**src/rtl/counter_pkg.sv**
```systemverilog
// Shared counter types and constants for the loadable up counter.
package counter_pkg;
    localparam int CNT_W = 4;

    typedef logic [CNT_W-1:0] cnt_t;

    localparam cnt_t CNT_RST = '0;
    localparam cnt_t CNT_MAX = '1;
endpackage

```
**src/rtl/modport_counter.sv**
```systemverilog
// Loadable free-running up counter: sync reset beats load beats increment.
// The output is the register itself, so no input reaches data_out combinationally.
module modport_counter
    import counter_pkg::*;
#(
    parameter int WIDTH = CNT_W
) (
    input  logic             clock,
    input  logic             rst,
    input  logic             load,
    input  logic [WIDTH-1:0] data_in,
    output logic [WIDTH-1:0] data_out
);

    logic [WIDTH-1:0] cnt_q;
    logic [WIDTH-1:0] cnt_nxt;

    // Increment wraps naturally at WIDTH bits; no carry out is kept.
    always_comb begin
        cnt_nxt = cnt_q + {{(WIDTH-1){1'b0}}, 1'b1};
        if (load) begin
            cnt_nxt = data_in;
        end
    end

    always_ff @(posedge clock) begin
        if (rst) begin
            cnt_q <= '0;
        end else begin
            cnt_q <= cnt_nxt;
        end
    end

    assign data_out = cnt_q;

`ifdef MODPORT_COUNTER_SVA
    a_rst  : assert property (@(posedge clock) rst |=> data_out == '0);
    a_load : assert property (@(posedge clock) (load && !rst) |=> data_out == $past(data_in));
    a_inc  : assert property (@(posedge clock) (!load && !rst)
                              |=> data_out == WIDTH'($past(data_out) + 1'b1));
`endif

endmodule

```
**config.mk**
```make
export PLATFORM = ihp-sg13g2
export DESIGN_NAME = modport_counter
export DESIGN_NICKNAME = d
export VERILOG_FILES = /design/src/rtl/counter_pkg.sv /design/src/rtl/modport_counter.sv
export SDC_FILE = /design/constraint.sdc
export NUM_CORES = 1
export LEC_CHECK = 0
export BUFFER_PORTS_ARGS = -buffer_cell sg13g2_buf_2
export CORE_AREA = 35 35 98 101
export CTS_BUF_LIST = sg13g2_buf_4
export DETAILED_ROUTE_END_ITERATION = 8
export DIE_AREA = 0 0 133 136
export GPL_TIMING_DRIVEN = 0
export SLEW_MARGIN = 5
export SYNTH_ARGS = -nofsm -noshare
export SYNTH_HDL_FRONTEND = slang
export SYNTH_SLANG_ARGS = --single-unit
```
**constraint.sdc**
```tcl
create_clock -name clock -period 0.8 [get_ports clock]
set_input_delay 0.04 -clock clock [delete_from_list [all_inputs] [get_ports clock]]
set_output_delay 0.04 -clock clock [all_outputs]
set_load 0.05 [all_outputs]
```
**ihp-sg13g2_excerpts/config.mk**
```make
# Some lines of ihp-sg13g2/config.mk
# A value set with ?= is a default, which the design's own settings replace.
export DONT_USE_CELLS += \
sg13g2_lgcp_1 \
sg13g2_sighold \
sg13g2_slgcp_1 \
sg13g2_dfrbp_2
export CORE_MARGIN ?= 17.5
export PLACE_DENSITY ?= 0.65
export MIN_ROUTING_LAYER    ?= Metal2
export MAX_ROUTING_LAYER    ?= Metal5
```
**ihp-sg13g2_excerpts/tech.lef**
```lef
# Some lines of ihp-sg13g2/lef/sg13g2_tech.lef
LAYER Metal2
  TYPE ROUTING ;
  DIRECTION VERTICAL ;
  PITCH 0.48 ;
  WIDTH 0.20 ;
END Metal2
LAYER Metal3
  TYPE ROUTING ;
  DIRECTION HORIZONTAL ;
  PITCH 0.42 ;
  WIDTH 0.20 ;
END Metal3
LAYER Metal4
  TYPE ROUTING ;
  DIRECTION VERTICAL ;
  PITCH 0.48 ;
  WIDTH 0.20 ;
END Metal4
LAYER Metal5
  TYPE ROUTING ;
  DIRECTION HORIZONTAL ;
  PITCH 0.42 ;
  WIDTH 0.20 ;
END Metal5
# Some lines of ihp-sg13g2/lef/sg13g2_stdcell.lef
SITE CoreSite
  CLASS CORE ;
  SIZE 0.48 BY 3.78 ;
END CoreSite
```
**ihp-sg13g2_excerpts/setRC.tcl**
```tcl
# Some lines of ihp-sg13g2/setRC.tcl
# kohm/um and pF/um, for estimates until the routed wires are extracted.
set_layer_rc -layer Metal2 -resistance 2.53519E-03 -capacitance 1.69121E-04
set_layer_rc -layer Metal3 -resistance 1.54329E-03 -capacitance 1.82832E-04
set_layer_rc -layer Metal4 -resistance 6.31424E-04 -capacitance 1.66454E-04
set_layer_rc -layer Metal5 -resistance 6.84051E-04 -capacitance 8.57431E-05
set_wire_rc -signal -resistance 2.07259E-03 -capacitance 1.73072E-04
set_wire_rc -clock -resistance 2.48603E-03 -capacitance 1.44812E-04
```
**ihp-sg13g2_excerpts/cells.lib**
```liberty
/* Excerpt of the cell library that the flow read, with its values unchanged. It holds, for a
   selection of cell families, the type with the most total area after synthesis of run 1. It also
   covers part of the worst setup path after synthesis of run 1. Delay tables are given for some
   arcs of that path, cut to the rows and columns near its slews and loads. Where several tables fit
   an arc's edges, the slowest sets its delay; tables that set no delay on this path are left out.
   Everything else is left out. */
/* ihp-sg13g2/lib/sg13g2_stdcell_typ_1p20V_25C.lib */
library (sg13g2_stdcell_typ_1p20V_25C) {
  delay_model : table_lookup;
  capacitive_load_unit (1,pf);
  leakage_power_unit : "1pW";
  time_unit : "1ns";
  voltage_unit : "1V";
  nom_temperature : 25;
  nom_voltage : 1.2;
  operating_conditions (sg13g2_stdcell_typ_1p20V_25C) {
    process : 1;
    temperature : 25;
    voltage : 1.2;
  }
  lu_table_template (TIMING_DELAY_7x7ds1) {
    variable_1 : input_net_transition;
    variable_2 : total_output_net_capacitance;
  }
  cell (sg13g2_a21oi_1) {
    area : 9.072;
    cell_leakage_power : 114.477;
    pin (Y) {
      direction : "output";
      function : "!((A1*A2)+B1)";
      timing () {
        related_pin : "A2";
        timing_sense : negative_unate;
        timing_type : combinational;
        cell_rise (TIMING_DELAY_7x7ds1) {
          index_1 ("0.0186, 0.0966");
          index_2 ("0.001, 0.0234");
          values ( \
            "0.0549455, 0.186451", \
            "0.0831245, 0.219637" \
          );
        }
      }
    }
    pin (A1) {
      direction : "input";
      capacitance : 0.00301392;
    }
    pin (A2) {
      direction : "input";
      capacitance : 0.00304949;
    }
    pin (B1) {
      direction : "input";
      capacitance : 0.00287829;
    }
  }
  cell (sg13g2_dfrbpq_1) {
    area : 48.9888;
    cell_leakage_power : 510.516;
    pin (Q) {
      direction : "output";
      function : "IQ";
      timing () {
        related_pin : "CLK";
        timing_sense : non_unate;
        timing_type : rising_edge;
        cell_rise (TIMING_DELAY_7x7ds1) {
          index_1 ("0.0186, 0.0966");
          index_2 ("0.039, 0.0648");
          values ( \
            "0.264872, 0.336742", \
            "0.303134, 0.374646" \
          );
        }
      }
    }
    pin (CLK) {
      direction : "input";
      capacitance : 0.00276968;
    }
    pin (D) {
      direction : "input";
      capacitance : 0.00141962;
    }
    pin (RESET_B) {
      direction : "input";
      capacitance : 0.00508666;
    }
    ff (IQ,IQN) {
      clear : "RESET_B'";
      clocked_on : "CLK";
      next_state : "D";
    }
  }
  cell (sg13g2_nand2_1) {
    area : 7.2576;
    cell_leakage_power : 81.2456;
    pin (Y) {
      direction : "output";
      function : "!(A*B)";
    }
    pin (A) {
      direction : "input";
      capacitance : 0.00288593;
    }
    pin (B) {
      direction : "input";
      capacitance : 0.00297812;
    }
  }
  cell (sg13g2_nand3_1) {
    area : 9.072;
    pin (Y) {
      direction : "output";
      function : "!(A*B*C)";
      timing () {
        related_pin : "A";
        timing_sense : negative_unate;
        timing_type : combinational;
        cell_fall (TIMING_DELAY_7x7ds1) {
          index_1 ("0.174, 0.3294, 0.6408");
          index_2 ("0.001, 0.0234");
          values ( \
            "0.0856332, 0.252329", \
            "0.108146, 0.311207", \
            "0.140848, 0.401689" \
          );
        }
      }
    }
    pin (A) {
      direction : "input";
      capacitance : 0.00287977;
    }
    pin (B) {
      direction : "input";
      capacitance : 0.00300949;
    }
    pin (C) {
      direction : "input";
      capacitance : 0.00297917;
    }
  }
  cell (sg13g2_o21ai_1) {
    area : 9.072;
    cell_leakage_power : 126.64;
    pin (Y) {
      direction : "output";
      function : "!((A1+A2)*B1)";
    }
    pin (A1) {
      direction : "input";
      capacitance : 0.00337155;
    }
    pin (A2) {
      direction : "input";
      capacitance : 0.0033406;
    }
    pin (B1) {
      direction : "input";
      capacitance : 0.00320963;
    }
  }
  cell (sg13g2_xor2_1) {
    area : 14.5152;
    cell_leakage_power : 184.817;
    pin (X) {
      direction : "output";
      function : "(A^B)";
      timing () {
        related_pin : "B";
        timing_sense : positive_unate;
        timing_type : combinational;
        when : "!A";
        cell_fall (TIMING_DELAY_7x7ds1) {
          index_1 ("0.0186, 0.0966, 0.174");
          index_2 ("0.001, 0.0234");
          values ( \
            "0.0809645, 0.141876", \
            "0.112178, 0.174534", \
            "0.133433, 0.197358" \
          );
        }
      }
    }
    pin (A) {
      direction : "input";
      capacitance : 0.00574527;
    }
    pin (B) {
      direction : "input";
      capacitance : 0.00513561;
    }
  }
}
```
# Yosys cells after proc, flatten, opt, wreduce, memory -nomap -nowiden
# Cells that the tools add are included.
# totals
register_bits,4
latchBits,0
ramBits,0
romBits,0
in_bits,7
n_memories,0
# classes
add_sub_neg,1
n_mul,0
div,0
magnitude_cmp,0
n_eq_ne,0
shift,0
muxes,1
bitwise,0
n_reduce_logical,0
# ops
operator,n
adder 4 x 1 -> 4 bit (second input constant),1
2-to-1 mux 4 bit,1

# Depth between registers and ports, before layout
# Gate-level depths: netlist of run 1.
# depth
depth_word,2
ltp_mapped,3
ltp_nobuf,3

# Least setup slack after synthesis of run 1
# Ideal clock, no wire load.
# synth_path
path_type,register -> register
startpoint,register cnt_q[0] (netlist: data_out[0])
endpoint,register cnt_q[3] (netlist: data_out[3])
t_arrival_ps,655
t_required_ps,677
setup_slack_ps,22
path_stages_with_launch,4
path_buffers,0
synth_period_minus_slack_ps,778
cell_sequence,dfrbpq_1 -> nand3_1 -> xor2_1 -> a21oi_1
# synth_between
elab_chain_cells,2
# synth_rtl
item,line,source
start: declaration,modport_counter.sv:15,logic [WIDTH-1:0] cnt_q;
start signal: assignment,modport_counter.sv:30,cnt_q <= cnt_nxt;
adder 4 x 1 -> 4 bit,modport_counter.sv:20,"cnt_nxt = cnt_q + {{(WIDTH-1){1'b0}}, 1'b1};"
2-to-1 mux 4 bit,modport_counter.sv:21,if (load) begin
# No other way between the ends.
# A chain may end at the register's enable or synchronous reset.

# Worst setup path in the final report of run 1
# Ends and elaborated chain as after synthesis.

# Cells and area after synthesis of run 1, for the excerpt's cell types
# synth_cell_usage
cell_type,n,area_um2
dfrbpq_1,4,196.0
xor2_1,3,43.5
a21oi_1,4,36.3
nand2_1,3,21.8
o21ai_1,2,18.1
nand3_1,1,9.1
other types (3),5,32.7
total,22,357.4

# Slew, load and delay along the worst setup path after synthesis of run 1
# Ideal clock, no wire load.
# synth_launch
path_type,register -> register
launch_clk_at_ns,0.0000
# synth_path_arcs
cell_type,pins,edges,input_transition_ns,fanout,load_cap_pF,cell_delay_ns,t_out_ns
dfrbpq_1,CLK to Q,rise to rise,0.0000,5,0.0647,0.3273,0.3273
nand3_1,A to Y,rise to fall,0.2685,1,0.0050,0.1335,0.4608
xor2_1,B to X,fall to fall,0.1060,1,0.0030,0.1204,0.5812
a21oi_1,A2 to Y,fall to rise,0.0644,1,0.0014,0.0739,0.6551
# synth_capture
t_arrival_ns,0.6551
t_required_ns,0.6768
setup_slack_ns,0.0217

==> reports/qor.txt, run 1 <==
Hold Path Cell Cnt: 2
via count: 162
number of fill cells: 295
critical path startpoint category: flop
Final #Nets: 47
CTS max path bufs: 2
hold endpoint: data_out[1]$_SDFF_PP0_
die area: 18100 µm²
CTS sink count: 4
crit share post-route: 80.6%
Via density: 4.26
Hold Vio Cnt, Final: 0
unrepaired setup endpoints after global routing: false
FF-to-FF End: data_out[3]$_SDFF_PP0_
fraction of layout cells with a size suffix above 1: 34.2%
max_cap viols: 0
max-fanout violation count: 0
die height: 136 µm
outcome: completed
number of core rows: 16
worst slew pin tran: 0.120 ns
Mean Syn Cell Area: 16.2 µm²
post-cts sizing count: 0
H-tree depth: 1
Placed Cells: 35
Mapped Cells: 22
post-CTS setup buffers: 0
max reg flops: 4
FF+latch count, synth: 4
global-route wire length before repair: 1380 µm
hold_buf cts: 0
PortBufs: 10
worst flop-to-flop path startpoint: data_out[0]$_SDFF_PP0_
crit path kind: flop to flop
highest clock rate: 1.55 GHz
initial antenna violation count: 0
CTS root buf: buf_4
total gr overflow: 0
Yosys cell types: 9
Final Max Tran Viols: 0
CTS tree: built
Final min period: 0.645 ns
Finished Layout Cells: 38
Yosys warnings: 1
Worst Hold Launch: rst
Finish-stage setup viols: 0
mapped cell area: 357 µm²
setup_tns: 0 ns
largest area contributor in the netlist: dfrbpq_1
Detailed Routing Iterations Pass 1: 2
cts bufs inserted: 3
Ports: 11
n_diodes: 0
Wirelength per Cell: 26.1 µm
critical path capture point type: flop
Worst Hold Class: primary input to flop
GRT Overall Usage: 0.852%
clk slew on worst S/H paths: 0.03 ns
CP required: 0.83 ns
Leak: 206 nW
largest net degree at the start of global routing: 6
Starting Density: 9.40%
number of cells on the worst reg-to-reg path: 3
RD Place Congestion: 0.481
WP data arrival: 0.68 ns
CP Max Fanout: 5
vias in the first global route: 177
Core Area: 3800 µm²
maximum vdd ir drop: 3.97 mV
most common cell after layout, fill and taps aside: buf_2
initial drt markers: 3
DRC: 0
area grow syn2layout: 43.7%
Synth top area share: 54.8%
antenna-violating nets left: 0
Synth area leaders: dfrbpq_1 55%, xor2_1 12%, a21oi_1 10%, nand2_1 6.1%, o21ai_1 5.1%
sequential area share after synthesis: 54.8%
Slew HR: 95.2%
hpwl dp: 905 µm
die width: 133 µm
final wirelength: 993 µm
reg2reg setup slack: 0.16 ns
clock latency on the worst-skew pair: 0.15 ns
commonest non-fill, non-tap cells in the layout: 10 x buf_2, 4 x a21oi_1, 4 x dfrbpq_1, 4 x tiehi
tapcells inserted: 0
PwrDens: 1070 nW/µm²
clock skew: 0.000309 ns
-- cells in the mapped netlist --
cell,instances
xor2_1,3
tiehi,1
o21ai_1,2
nor2_1,2
nand3_1,1
a21oi_1,4
inv_1,2
nand2_1,3
dfrbpq_1,4
-- how the worst max path moves through the flow --
stage,startpoint,depth (start not counted),end
floorplan,data_out[0]$_SDFF_PP0_,3,data_out[3]$_SDFF_PP0_
global placement,data_out[0]$_SDFF_PP0_,3,data_out[3]$_SDFF_PP0_
detailed placement,data_out[0]$_SDFF_PP0_,3,data_out[3]$_SDFF_PP0_
CTS,data_out[0]$_SDFF_PP0_,3,data_out[3]$_SDFF_PP0_
global route,data_out[0]$_SDFF_PP0_,3,data_out[3]$_SDFF_PP0_
finish,data_out[0]$_SDFF_PP0_,3,data_out[3]$_SDFF_PP0_
-- per-layer routing --
metal / vias to the layer above / track usage, % / wire (µm)
Metal1: 104 / - / -
Metal5: - / 0 / 0
Metal3: 0 / 1.13 / 436
Metal4: 0 / 0 / 0
Metal2: 58 / 2.43 / 557
-- where the power goes --
| part | switching (mW) | internal [mW] |
|---|---|---|
| clock | 0.0500 | 0.136 |
| combinational | 0.0443 | 0.0252 |
| sequential | 0.00849 | 0.287 |
-- critical path, cell delays in order, from the launching register on --
cell and delay (ns):
dfrbpq_1 0.23, nand3_1 0.11, xor2_1 0.12, a21oi_1 0.07
-- area by class of cell --
cell class                 count  area, µm²  share of cell area, %
sequential                     4        196                   38.2
multi-input combinational     15        143                   27.9
timing repair buffer          10       90.7                   17.7
clock buffer                   3       43.5                   8.48
tie                            4       29.0                   5.65
inverter                       2       10.9                   2.12
-- cell families (layout without fill, tap and decap cells) --
| logic type | count (synthesis) | in the layout | share of synthesized area (%) |
|---|---|---|---|
| AOI/OAI and AO/OA | 6 | 6 | 15.2 |
| other | 1 | 4 | 2.03 |
| buffers and inverters | 2 | 15 | 3.05 |
| and+or+nand+nor | 6 | 6 | 12.7 |
| DFF | 4 | 4 | 54.8 |
| xor gates and xnor gates | 3 | 3 | 12.2 |
-- metrics by stage --
stage | setup WS [ns] | power, mW | hold WS (ns) | cell area, µm² | utilization (%)
floorplan | 0.0217 | 0.339 | 0.0927 | 379 | -
global placement | 0.161 | 0.368 | 0.171 | 470 | 12.4
detailed placement | 0.152 | 0.370 | 0.173 | 470 | 12.4
CTS | 0.139 | 0.558 | 0.0120 | 513 | 13.5
global route | 0.0986 | 0.577 | 0.0209 | 513 | 13.5
finish | 0.155 | 0.551 | 0.0113 | 513 | 13.5
No activity file was read; power rests on OpenSTA's default activity.
==> run 2, diff against run 1 <==
ABC_AREA = 1   (was default)
==> run 2 against run 1 <==
Compared with the run above: final area is 8.5% higher; die area did not move; via count increased by 20%; sequential power is essentially flat; wire length increased by 1.2%; combinational power increased by 13%; worst hold slack improved by 0.057 ns; clock-buffer cell count is the same; maximum frequency fell by 3.0%; non-clock buffer count unchanged; worst setup slack worse by 0.020 ns.
==> reports/qor.txt, run 2 <==
H-tree depth: 1
DRC: 0
unrepaired setup endpoints after global routing: false
Main synth FF type: dfrbpq_1
total gr overflow: 0
Worst Hold Launch: rst
cts bufs inserted: 3
die height: 136 µm
area grow syn2layout: 38.9%
Starting Density: 10.5%
CTS max path bufs: 2
Hold Path Cell Cnt: 3
initial drt markers: 6
number of core rows: 16
initial antenna violation count: 0
post-CTS setup buffers: 0
final wirelength: 1010 µm
WP data arrival: 0.71 ns
worst flop-to-flop path startpoint: data_out[0]$_SDFF_PP0_
largest area contributor in the netlist: dfrbpq_1
CP required: 0.84 ns
Synth top cells by count: 4 x a21oi_1, 4 x dfrbpq_1, 4 x nand2_1
vias in the first global route: 226
Final min period: 0.665 ns
CTS sink count: 4
setup_tns: 0 ns
Final #Nets: 52
Detailed Routing Iterations Pass 1: 2
CP Max Fanout: 5
Mean Syn Cell Area: 14.9 µm²
number of cells on the worst reg-to-reg path: 5
CTS tree: built
sequential area share after synthesis: 48.9%
GRT Overall Usage: 0.869%
FF+latch count, synth: 4
most common cell after layout, fill and taps aside: buf_2
PwrDens: 1010 nW/µm²
PortBufs: 10
Final Max Tran Viols: 0
antenna-violating nets left: 0
Worst Setup Slack, final: 0.135 ns
clock skew: 0.00114 ns
Leak: 203 nW
hold endpoint: data_out[3]$_SDFF_PP0_
post-cts sizing count: 0
max reg flops: 4
Wirelength per Cell: 23.4 µm
RD Place Congestion: 0.494
Synth top area share: 48.9%
clk slew on worst S/H paths: 0.03 ns
n_diodes: 0
reg2reg setup slack: 0.13 ns
maximum vdd ir drop: 2.65 mV
via count: 195
Place WS: 0.131 ns
design area: 557 µm²
fraction of layout cells with a size suffix above 1: 39.5%
Finish-stage setup viols: 0
highest clock rate: 1.50 GHz
Hold Vio Cnt, Final: 0
Yosys warnings: 1
global-route wire length before repair: 1430 µm
Via density: 4.53
Worst Hold Class: primary input to flop
FF-to-FF End: data_out[3]$_SDFF_PP0_
clock latency on the worst-skew pair: 0.15 ns
critical path startpoint category: flop
max-fanout violation count: 0
CTS root buf: buf_4
hold_buf cts: 0
Ports: 11
mapped cell area: 401 µm²
Yosys cell types: 13
worst slew pin tran: 0.120 ns
Synth area leaders: dfrbpq_1 49%, a21oi_1 9.0%, nand2_1 7.2%, o21ai_1 6.8%, nor2b_1 4.5%
dpl cell area: 513 µm²
outcome: completed
hpwl dp: 876 µm
commonest non-fill, non-tap cells in the layout: 10 x buf_2, 4 x a21oi_1, 4 x nand2_1, 4 x dfrbpq_1, 4 x tiehi
Slew HR: 95.2%
tapcells inserted: 0
Core Area: 3800 µm²
die width: 133 µm
die area: 18100 µm²
critical path capture point type: flop
crit path kind: flop to flop
max_cap viols: 0
Overall Power: 565 µW
crit share post-route: 83.1%
largest net degree at the start of global routing: 8
Mapped Cells: 27
run 2: power by group:
group / switching (mW) / total [mW] / internal (mW)
clock network: 0.0532 / 0.189 / 0.136
logic: 0.0496 / 0.0787 / 0.0292
registers: 0.00932 / 0.297 / 0.287
run 2: critical path, stage by stage (launching register included):
cell	delay, ns
dfrbpq_1	0.24
nand3_1	0.12
nand2_1	0.06
nand2_1	0.05
nor2b_1	0.06
nor2b_1	0.03
run 2: through the flow:
stage | util [%] | hold WS (ns) | cells
final | 14.6 | 0.0684 | 43
after global routing | 14.6 | 0.0764 | 43
after CTS | 14.6 | 0.0670 | 43
after detailed placement | 13.5 | 0.231 | 40
after global placement | 13.5 | 0.230 | 40
after floorplan | - | 0.154 | 30
run 2: worst max path at each step:
| stage | slack, ns | start | to | cells past startpoint |
|---|---|---|---|---|
| after floorplan | 0.02 | data_out[0]$_SDFF_PP0_ | data_out[3]$_SDFF_PP0_ | 5 |
| after global placement | 0.15 | data_out[0]$_SDFF_PP0_ | data_out[3]$_SDFF_PP0_ | 5 |
| after detailed placement | 0.13 | data_out[0]$_SDFF_PP0_ | data_out[3]$_SDFF_PP0_ | 5 |
| after CTS | 0.12 | data_out[0]$_SDFF_PP0_ | data_out[3]$_SDFF_PP0_ | 5 |
| after global routing | 0.06 | data_out[0]$_SDFF_PP0_ | data_out[3]$_SDFF_PP0_ | 5 |
| final | 0.13 | data_out[0]$_SDFF_PP0_ | data_out[3]$_SDFF_PP0_ | 5 |
run 2: layout make-up:
type | count | area (µm²)
multi-input cells | 18 | 171
fillers | 294 | 3250
tie cells | 4 | 29.0
clock buffers | 3 | 43.5
flip-flops and latches | 4 | 196
inverters | 4 | 27.2
repair buffers | 10 | 90.7
run 2: per-layer routing:
| layer | vias up | global-route usage (%) | share of wire [%] | wire length [µm] |
|---|---|---|---|---|
| Metal5 | - | 0 | 0 | 0 |
| Metal4 | 0 | 0 | 0 | 0 |
| Metal3 | 0 | 1.78 | 61 | 618 |
| Metal2 | 76 | 1.67 | 38 | 386 |
| Metal1 | 119 | - | - | - |
run 2: cell families (layout without fill, tap and decap cells):
group / after synthesis / count (layout) / synth area share, %
buffers and inverters: 4 / 17 / 6.79
XOR/XNOR: 1 / 1 / 3.62
AO/OA/AOI/OAI: 7 / 7 / 15.8
AND/OR/NAND/NOR: 10 / 10 / 23.1
flip-flops: 4 / 4 / 48.9
other: 1 / 4 / 1.81
